$ cat src/rtl/raster_sweep_ctrl.sv
// Pixel-sweep controller: walks the whole screen (CLEAR) or a clipped rectangle (FILL), one pixel per cycle.
// All outputs registered, 1-cycle start latency; Stall freezes the current pixel, Abort ends via DONE.
`timescale 1ns/1ps
module raster_sweep_ctrl #(
  parameter int XW       = 9,
  parameter int YW       = 8,
  parameter int CW       = 3,
  parameter int SCREEN_W = 160,
  parameter int SCREEN_H = 120
) (
  input  logic          Clock,
  input  logic          Reset,
  input  logic          Start,
  input  logic          Mode,
  input  logic [XW-1:0] X0,
  input  logic [YW-1:0] Y0,
  input  logic [XW-1:0] W,
  input  logic [YW-1:0] H,
  input  logic [CW-1:0] Color,
  input  logic [CW-1:0] BgColor,
  input  logic          Abort,
  input  logic          Stall,
  output logic [XW-1:0] X,
  output logic [YW-1:0] Y,
  output logic [CW-1:0] ColorOut,
  output logic          Plot,
  output logic          Busy,
  output logic          Done
);

  typedef enum logic [1:0] {S_IDLE, S_SWEEP, S_DONE} state_t;

  localparam logic [XW:0]   SCR_W  = (XW+1)'(SCREEN_W);
  localparam logic [YW:0]   SCR_H  = (YW+1)'(SCREEN_H);
  localparam logic [XW-1:0] X_LAST = XW'(SCREEN_W - 1);
  localparam logic [YW-1:0] Y_LAST = YW'(SCREEN_H - 1);

  state_t        state, state_nxt;
  logic [XW-1:0] xs_q, xe_q;
  logic [YW-1:0] ye_q;

  logic [XW:0]   x_end_sum;
  logic [YW:0]   y_end_sum;
  logic [XW-1:0] ld_xs, ld_xe;
  logic [YW-1:0] ld_ys, ld_ye;
  logic [CW-1:0] ld_col;
  logic          fill_empty, req_empty;
  logic          last_x, last_y, accept;

  // One extra bit so X0+W-1 cannot wrap before clipping against the screen edge.
  assign x_end_sum  = {1'b0, X0} + {1'b0, W} - (XW+1)'(1);
  assign y_end_sum  = {1'b0, Y0} + {1'b0, H} - (YW+1)'(1);
  assign fill_empty = (W == '0) || (H == '0) || ({1'b0, X0} >= SCR_W) || ({1'b0, Y0} >= SCR_H);
  assign req_empty  = Mode && fill_empty;

  assign ld_xs  = Mode ? X0 : '0;
  assign ld_ys  = Mode ? Y0 : '0;
  assign ld_xe  = !Mode ? X_LAST : ((x_end_sum >= SCR_W) ? X_LAST : x_end_sum[XW-1:0]);
  assign ld_ye  = !Mode ? Y_LAST : ((y_end_sum >= SCR_H) ? Y_LAST : y_end_sum[YW-1:0]);
  assign ld_col = Mode ? Color : BgColor;

  assign last_x = (X == xe_q);
  assign last_y = (Y == ye_q);
  // Abort wins over acceptance: an aborted pixel never counts as written.
  assign accept = !Stall && !Abort;

  always_ff @(posedge Clock or posedge Reset) begin
    if (Reset) state <= S_IDLE;
    else       state <= state_nxt;
  end

  always_comb begin
    state_nxt = state;
    case (state)
      S_IDLE:  if (Start) state_nxt = req_empty ? S_DONE : S_SWEEP;
      S_SWEEP: if (Abort || (accept && last_x && last_y)) state_nxt = S_DONE;
      S_DONE:  state_nxt = S_IDLE;
      default: state_nxt = S_IDLE;
    endcase
  end

  always_comb begin
    Plot = 1'b0;
    Busy = 1'b0;
    Done = 1'b0;
    case (state)
      S_SWEEP: begin
        Plot = 1'b1;
        Busy = 1'b1;
      end
      S_DONE:  Done = 1'b1;
      default: begin end
    endcase
  end

  // ColorOut doubles as the latched sweep colour.
  always_ff @(posedge Clock or posedge Reset) begin
    if (Reset) begin
      X        <= '0;
      Y        <= '0;
      ColorOut <= '0;
      xs_q     <= '0;
      xe_q     <= '0;
      ye_q     <= '0;
    end else begin
      case (state)
        S_IDLE: if (Start) begin
          X        <= ld_xs;
          Y        <= ld_ys;
          ColorOut <= ld_col;
          xs_q     <= ld_xs;
          xe_q     <= ld_xe;
          ye_q     <= ld_ye;
        end
        S_SWEEP: begin
          if (accept && !last_x) begin
            X <= X + XW'(1);
          end else if (accept && !last_y) begin
            X <= xs_q;
            Y <= Y + YW'(1);
          end
        end
        default: begin end
      endcase
    end
  end

endmodule

$ cat config.mk
export PLATFORM = ihp-sg13g2
export DESIGN_NAME = raster_sweep_ctrl
export DESIGN_NICKNAME = d
export VERILOG_FILES = /design/src/rtl/raster_sweep_ctrl.sv
export SDC_FILE = /design/constraint.sdc
export NUM_CORES = 1
export LEC_CHECK = 0
export BUFFER_PORTS_ARGS = -buffer_cell sg13g2_buf_2
export CAP_MARGIN = 20
export CORE_MARGIN = 17
export CORE_UTILIZATION = 38
export CTS_CLUSTER_DIAMETER = 30
export DETAILED_ROUTE_END_ITERATION = 8
export SYNTH_ARGS = -nofsm -noshare
export SYNTH_HDL_FRONTEND = slang
export SYNTH_SLANG_ARGS = --single-unit
$ cat constraint.sdc
create_clock -name Clock -period 3.37 [get_ports Clock]
set_input_delay 0.1685 -clock Clock [delete_from_list [all_inputs] [get_ports Clock]]
set_output_delay 0.1685 -clock Clock [all_outputs]
set_load 0.005 [all_outputs]
# Yosys cells after proc, flatten, opt, wreduce, memory -nomap -nowiden
# Index checks and enable logic that the tools add are counted.
# totals
elab_cells	69
in_bits	46
regBits	48
output_inout_bits	23
mem_bits_rw	0
mem_bits_ro	0
n_memories	0
latch_bits	0
# op_classes
div_mod_pow	0
n_reduce_logical	22
eq_ne	9
muxes	21
bitwise	0
n_lt_le_gt_ge	4
n_shift	0
mul	0
addsub	6
# ops
operator	count
$mux 9	6
$mux 8	6
$pmux 9 s2	1
$pmux 8 s2	1
$add 9x9->10	1
$ge 10x8->1 const B	1
$sub 10x1->10 const B	1
$add 8x8->9	1
$add 9x1->9 const B	1
$eq 9x9->1	1
$ge 9x7->1 const B	1
$ge 9x8->1 const B	1
$logic_not 9->1	1
$sub 9x1->9 const B	1
$add 8x1->8 const B	1
$eq 8x8->1	1
$ge 8x7->1 const B	1
$logic_not 8->1	1
$ne 2x2->1 const B	4
$logic_and 1x1->1	6
$mux 2	3
$logic_not 1->1	4
$logic_or 1x1->1	4
$pmux 2 s2	1
other kinds (10)	12

# Logic depth before layout (Yosys ltp)
# Gate-level depths: netlist (run 1).
# logic_depth
word_depth	8
ltp_mapped	11
mapped_depth_nobuf	8

# Worst setup path before layout (run 1)
# OpenSTA, ideal clock, no wires.
# synth_path
path_type	input to register
startpoint	input port X0[2]
endpoint	register xe_q[6]
arrival_ns	1.655
required_time_ns	3.251
path_slack_ns	1.596
path_buffers	3
stages	11
setup_time_ns	0.119
path_cell_list	buf_1 nor3_1 or4_1 buf_4 a221oi_1 a21o_1 a221oi_1 or3_2 buf_2 a221oi_1 a21o_1
# synth_between
elab_chain_cells	5
# synth_rtl
item	line_no	source
from (decl)	15	input logic [XW-1:0] X0,
$add 9x9->10 *	51	assign x_end_sum = {1'b0, X0} + {1'b0, W} - (XW+1)'(1);
$sub 10x1->10 *	51	
$ge 10x8->1	58	assign ld_xe = !Mode ? X_LAST : ((x_end_sum >= SCR_W) ? X_LAST : x_end_sum[XW-1:0]);
$mux 9 * (2 in a row)	58	
to (signal assigned)	112	xe_q <= ld_xe;
to (decl)	39	logic [XW-1:0] xs_q, xe_q;
# Every way passes the cells marked *; elsewhere a longest branch is shown, timed or not.
# A chain may end at the register's enable or synchronous reset.

# Worst setup path in the final report (run 1)
# layout_path
startpoint	register X[2]
endpoint	register X[6]
# layout_between
elab_chain_cells	5
word_cells_on_any_way	8
classes_between	add/sub: 1; eq/ne: 2; mux: 2; reduce/logical: 3
# layout_rtl
item	line_no	source
from (decl)	23	output logic [XW-1:0] X,
from (signal assigned)	108	X <= ld_xs;
from (signal assigned)	117	X <= X + XW'(1);
from (signal assigned)	119	X <= xs_q;
parallel branches: the longest is 5 deep, another holds $add 9x1->9	n/a	
# Several ways; the timed one is not identified.

==> results of run 1 <==
## cells in the mapped netlist (all sizes together)
cell type	number
nand2	59
dfrbpq	46
buf	43
o21ai	41
a21oi	38
inv	33
xnor2	31
a22oi	25
nor2	22
xor2	19
and2	18
nor3	18
mux2	17
a221oi	14
nand3	14
nor4	11
a21o	10
nor2b	9
or2	9
and3	7
nand2b	7
or3	7
nand4	4
and4	3
or4	3
nand3b	1
## layer usage
layer,wire (um),share of wire (%)
Metal2,7620,51
Metal3,6820,46
Metal4,403,2.7
Metal5,39,0.26
## per-stage QoR
step           std cells  setup WS, ps
2_1_floorplan        509          1600
3_3_place_gp         560          1380
3_5_place_dp         560          1320
4_1_cts              571          1400
5_1_grt              571          1240
6_report             571          1430
## worst min-delay path: cells and delay by family
family	cells	cell delay, ps
compound gates	1	70
buf+inv	1	60
simple gates	1	50
## final cells by class
class,instances,area share [%]
Inverter,33,2.41
Sequential cell,46,30.2
Timing Repair Buffer,94,10.8
Multi-Input combinational cell,387,54.7
Clock inverter,2,0.146
Clock buffer,9,1.75
## power groups by stage
stage	Combinational, mW	Sequential [mW]	Clock (mW)
after floorplan	0.404	1.03	0
after global placement	0.577	1.07	0
after detailed placement	0.591	1.07	0
after CTS	0.592	1.06	0.226
after global routing	0.655	1.08	0.247
final	0.592	1.06	0.222
## cell families after synthesis
kind of cell	synth area share, %
flip-flops	32.7
XOR/XNOR	10.5
buffers and inverters	7.98
AND/OR/NAND/NOR	25.2
AO/OA/AOI/OAI	19.1
multiplexers	4.48
## layout by cell type (no fill, tap or decap), types with 10 or more instances in the layout
master	netlist	layout
xor2_1	19	19
mux2_1	17	17
buf_1	36	26
a21o_1	10	10
buf_2	2	68
nor2_1	22	22
nand3_1	14	14
inv_1	33	35
a221oi_1	14	14
xnor2_1	31	31
dfrbpq_1	46	46
nor3_1	18	18
and2_1	18	18
a21oi_1	38	38
nand2_1	59	59
a22oi_1	25	25
o21ai_1	41	41
## final timing paths
kind | to | slack [ps] | cells after the start
max | X[6] | 1430 | 8
max reg2reg | X[6] | 1430 | 8
min | state[1] | 140 | 3
min in group asynchronous | ColorOut[0] | 310 | 2
max in group asynchronous | xe_q[4] | 2310 | 5
min reg2reg | xs_q[6] | 290 | 2
## sequential cells by signal, indices dropped and copies added (netlist names)
name and count:
X 9, xs_q 9, Y 8, xe_q 8
ye_q 7, ColorOut 3, state 2
==> key figures, run 1 <==
Outcome
  – Status: completed

Power and ir drop
  – NetSw: 0.548 mW
  – Logic gate share of total power: 31.5%
  – VDD IR-drop max: 2130 uV
  – Part of the power in registers: 56.7%
  – Pwr dens: 252 mW/mm^2
  – Leak pwr: 660 nW
  – Int Power: 1.33 mW
  – Sw frac: 29.2%
  – Pwr Total: 1.88 mW
  – Clk pwr share: 11.8%

Critical path
  – Crit path max-delay family: simple AND/OR/NAND/NOR gates
  – Max incr delay on CP: 300 ps
  – Worst EP required: 3490 ps
  – Critical path startpoint category: flip-flop
  – Crit path kind: reg -> reg
  – CP arrival: 2060 ps
  – Crit path buf inv count: 1
  – CP Capture Type: flip-flop
  – Crit-path max FO: 8
  – CP cell instances: xnor2_1 > nand4_1 > nor4_1 > or3_1 > o21ai_1 > a22oi_1 > buf_1 > mux2_1
  – CP startpoint: X[2]
  – Reg2reg start: X[2]
  – Slowest cell on crit path: nor4_1

GRT
  – Total track usage: 7.15%
  – Metal4 Track Usage GR: 0.176%
  – First-pass GRT wire length: 23,600 um
  – Antenna violations before repair: 0
  – Grt Metal3 use: 11.4%
  – Grt peak-use layer: Metal2
  – Grt total ovfl: 0
  – Largest net degree at the start of global routing: 9
  – Metal2 Usage GRT: 17.8%
  – Via count of the first global-routing pass: 3,705

Logic synthesis
  – Area leader, netlist: dfrbpq_1
  – Post-synthesis sequential area ratio: 32.7%
  – Post-Syn Area: 0.00689 sq mm
  – Seq cells post-synth: 46
  – Synth top area cells: dfrbpq_1 33%, xnor2_1 6.5%, nand2_1 6.2%
  – Synth Net Count: 555
  – Syn Inst Count: 509
  – Synth Area per Inst: 13.5 sq um
  – Distinct cells, synth: 31
  – Synth top area share: 32.7%
  – Synth warn: 1

CTS
  – CTS H-tree depth: 3
  – Clock latency on the worst-skew pair: 240 ps
  – Post_cts resized: 0
  – CTS max path bufs: 2
  – CTS tree: built
  – CTS Buf Count: 9
  – CTS Sinks: 46
  – Setup bufs post-CTS: 0
  – Root Driver: buf_4
  – Clk slew on worst S/H paths: 50 ps
  – Hold-fix buffers, CTS: 0

Drt
  – Drt initial violations: 221
  – Residual DRC: 0
  – Total Routed Length: 14,900 um
  – Drt first pass iters: 4
  – Routed via count: 3,703
  – Post-DR wirelength/cell: 26.1 um
  – Vias per cell: 6.49
  – Post-DRT Antenna Nets: 0

Placed design
  – I/O Buffers: 68
  – Placed inst area: 0.00732 sq mm
  – Gp weighted congestion: 0.507
  – Detailed placer's ending HPWL: 12,100 um

Cells and area
  – Fill count: 1,174
  – Final instance area: 0.00747 sq mm
  – Final Core Density: 42.1%
  – Ant. Diodes: 0
  – Area grow syn2layout: 8.38%
  – Layout net count: 617
  – Share of cells above drive strength 1: 14.0%
  – Multi-input logic area: 0.00409 sq mm
  – Register Area: 0.00225 sq mm

Floorplanning
  – Rows: 35
  – Die width: 169 um
  – Core region area: 0.0177 sq mm
  – Die Y: 169 um
  – DIE AREA: 0.0284 sq mm
  – Tapcells: 0
  – IO Pins: 69
  – Initial Util: 38.9%

STA
  – Slew at the pin closest to its max-slew limit: 351 ps
  – Max-fanout violation count: 0
  – Fin. Hold Viols: 0
  – RSZ-0062 raised after global routing: no
  – Final Skew: 4.97 ps
  – Final count of pins violating max slew: 0
  – Max-slew headroom: 86.0%
  – Hold_ws: 142 ps
  – Fmax achieved: 515 MHz
  – Setup TNS: 0 ps
  – Final setup fails: 0
  – Post-route minimum period: 1940 ps
  – Ratio of final minimum period to clock period: 57.6%

Hold path
  – Hold Crit Start: Start
  – Worst hold path type: in -> reg

Flow run
  – Total of max-cap violations: 0
Note: power is estimated with default switching activity, not from simulation.
==> run 2, diff against run 1 <==
==> constraint.sdc (replaced) <==
create_clock -name Clock -period 1.7 [get_ports Clock]
set_input_delay 0.085 -clock Clock [delete_from_list [all_inputs] [get_ports Clock]]
set_output_delay 0.085 -clock Clock [all_outputs]
set_load 0.005 [all_outputs]
==> run 2 against run 1 <==
Compared with the run above:
- via count grew 4.1%
- register-to-register slack worse by 1300 ps
- total power up 100%
- utilization is 2.0 points higher
- final area is 4.7% higher
- setup slack got worse by 1300 ps
- final cell count is 7.5% higher
- clock power up 100%
- maximum frequency is 24% higher
- sequential share of layout area fell by 1.4 points
- hold slack worse by 72 ps
==> key figures, run 2 (synthesized netlist as in run 1, its figures left out) <==
Hold path
  – Worst hold path stage count: 3
  – Worst hold path type: in -> reg
  – Hold Crit Start: Start
  – Hold EP: state[1]

Placed design
  – I/O Buffers: 68
  – Detailed placer's ending HPWL: 12,600 um
  – Post-Place Cells: 598
  – Gp weighted congestion: 0.510

Cells and area
  – Ant. Diodes: 0
  – Commonest non-fill, non-tap cells in the layout: 72 x buf_2, 63 x buf_1, 59 x nand2_1, 46 x dfrbpq_1, 41 x o21ai_1
  – Top Registers: X x9, xs_q x9
  – Layout net count: 660
  – Share of cells above drive strength 1: 14.2%
  – Most common cell after layout, fill and taps aside: buf_2
  – Layout Cells excl Fill: 614
  – Area grow syn2layout: 13.5%
  – Final Core Density: 44.1%

Critical path
  – Crit-path max FO: 8
  – Worst flop-to-flop path endpoint: X[1]
  – CP arrival: 1680 ps
  – Max incr delay on CP: 230 ps
  – Critical path startpoint category: flip-flop
  – Crit path max-delay family: simple AND/OR/NAND/NOR gates
  – Path depth of the worst reg2reg path: 8
  – Crit path kind: reg -> reg
  – Slowest cell on crit path: dfrbpq_1
  – CP Capture Type: flip-flop
  – Reg2reg start: X[7]
  – CP cell instances: xnor2_1 > nand4_1 > nor4_2 > or3_1 > o21ai_1 > a22oi_1 > buf_2 > mux2_1
  – Reg2reg setup slack: 140 ps
  – Worst EP required: 1820 ps
  – Crit path buf inv count: 1

Floorplanning
  – Tapcells: 0
  – Die width: 169 um
  – IO Pins: 69
  – DIE AREA: 0.0284 sq mm
  – Die Y: 169 um
  – Core region area: 0.0177 sq mm
  – Rows: 35
  – Initial Util: 38.9%

CTS
  – Clk slew on worst S/H paths: 50 ps
  – Clock latency on the worst-skew pair: 230 ps
  – CTS tree: built
  – CTS H-tree depth: 3
  – CTS max path bufs: 2
  – CTS Buf Count: 9
  – Root Driver: buf_4
  – CTS Sinks: 46

Outcome
  – Status: completed

GRT
  – Grt peak-use layer: Metal2
  – Largest net degree at the start of global routing: 9
  – Antenna violations before repair: 0
  – First-pass GRT wire length: 24,300 um
  – Via count of the first global-routing pass: 3,910
  – Total track usage: 7.34%
  – Grt Metal3 use: 11.9%
  – Metal4 Track Usage GR: 0%
  – Metal2 Usage GRT: 18.2%
  – Grt total ovfl: 0

Flow run
  – Total of max-cap violations: 0

STA
  – Post-route minimum period: 1560 ps
  – Fmax achieved: 640 MHz
  – Max-slew headroom: 89.2%
  – Final Skew: 5.30 ps
  – Final setup fails: 0
  – Ratio of final minimum period to clock period: 91.8%
  – Slew at the pin closest to its max-slew limit: 271 ps
  – Final count of pins violating max slew: 0
  – Fin. Hold Viols: 0
  – RSZ-0062 raised after global routing: no
  – Max-fanout violation count: 0

Power and ir drop
  – Pwr Total: 3.79 mW
  – Pwr dens: 485 mW/mm^2
  – Leak pwr: 644 nW
  – VDD IR-drop max: 12,700 uV

Drt
  – Vias per cell: 6.28
  – Drt initial violations: 218
  – Drt first pass iters: 5
  – Residual DRC: 0
  – Routed via count: 3,854
  – Total Routed Length: 15,200 um
  – Post-DR wirelength/cell: 24.8 um
  – Post-DRT Antenna Nets: 0
run 2: through the flow:
| step | cell area [sq um] | setup slack, ps | setup TNS, ps | hold WS (ps) |
|---|---|---|---|---|
| finish | 7820 | 139 | 0 | 69.7 |
| global route | 7820 | 22.2 | 0 | 49.5 |
| CTS | 7750 | 10.5 | 0 | 60.8 |
| detailed placement | 7610 | -203 | -1310 | 275 |
| global placement | 7610 | -85.7 | -365 | 267 |
| floorplan | 6890 | 9.28 | 0 | 198 |
run 2: power by group:
part	total (mW)	switching, mW	internal, mW
Clock	0.444	0.246	0.198
Sequential	2.05	0.184	1.87
Combinational	1.30	0.678	0.618
Total	3.79	1.11	2.68
run 2: worst max-delay path by stage:
stage / start / end / slack [ps] / depth (start not counted)
global placement: W[1] / xe_q[5] / -90 / 11
detailed placement: W[1] / xe_q[5] / -200 / 11
CTS: X[7] / X[5] / 10 / 8
global route: state[0] / ye_q[3] / 20 / 10
floorplan: X0[2] / xe_q[6] / 9 / 11
finish: X[7] / X[1] / 140 / 8
run 2: what timing repair did:
item | in CTS | in global routing
hold endpoints to repair | 0 | 0
setup buffers | 0 | 5
gates resized for setup | 0 | 2
hold buffers | 0 | 0
endpoints found under the setup margin | 0 | 19
run 2: area by class of cell:
| type | instances | area (sq um) |
|---|---|---|
| Sequential cell | 46 | 2250 |
| Fill cell | 1146 | 9900 |
| Multi-Input combinational cell | 387 | 4100 |
| Inverter | 33 | 180 |
| Clock inverter | 2 | 10.9 |
| Clock buffer | 9 | 131 |
| Timing Repair Buffer | 137 | 1150 |
run 2: worst min-delay path, cell delays in order:
cell	delay, ps
buf_2	60
a21oi_1	70
nor3_1	50
run 2: layer usage:
metal | routed length (um) | vias up
Metal5 | 10 | -
Metal3 | 7060 | 85
Metal4 | 347 | 2
Metal2 | 7820 | 1763
Metal1 | - | 2004
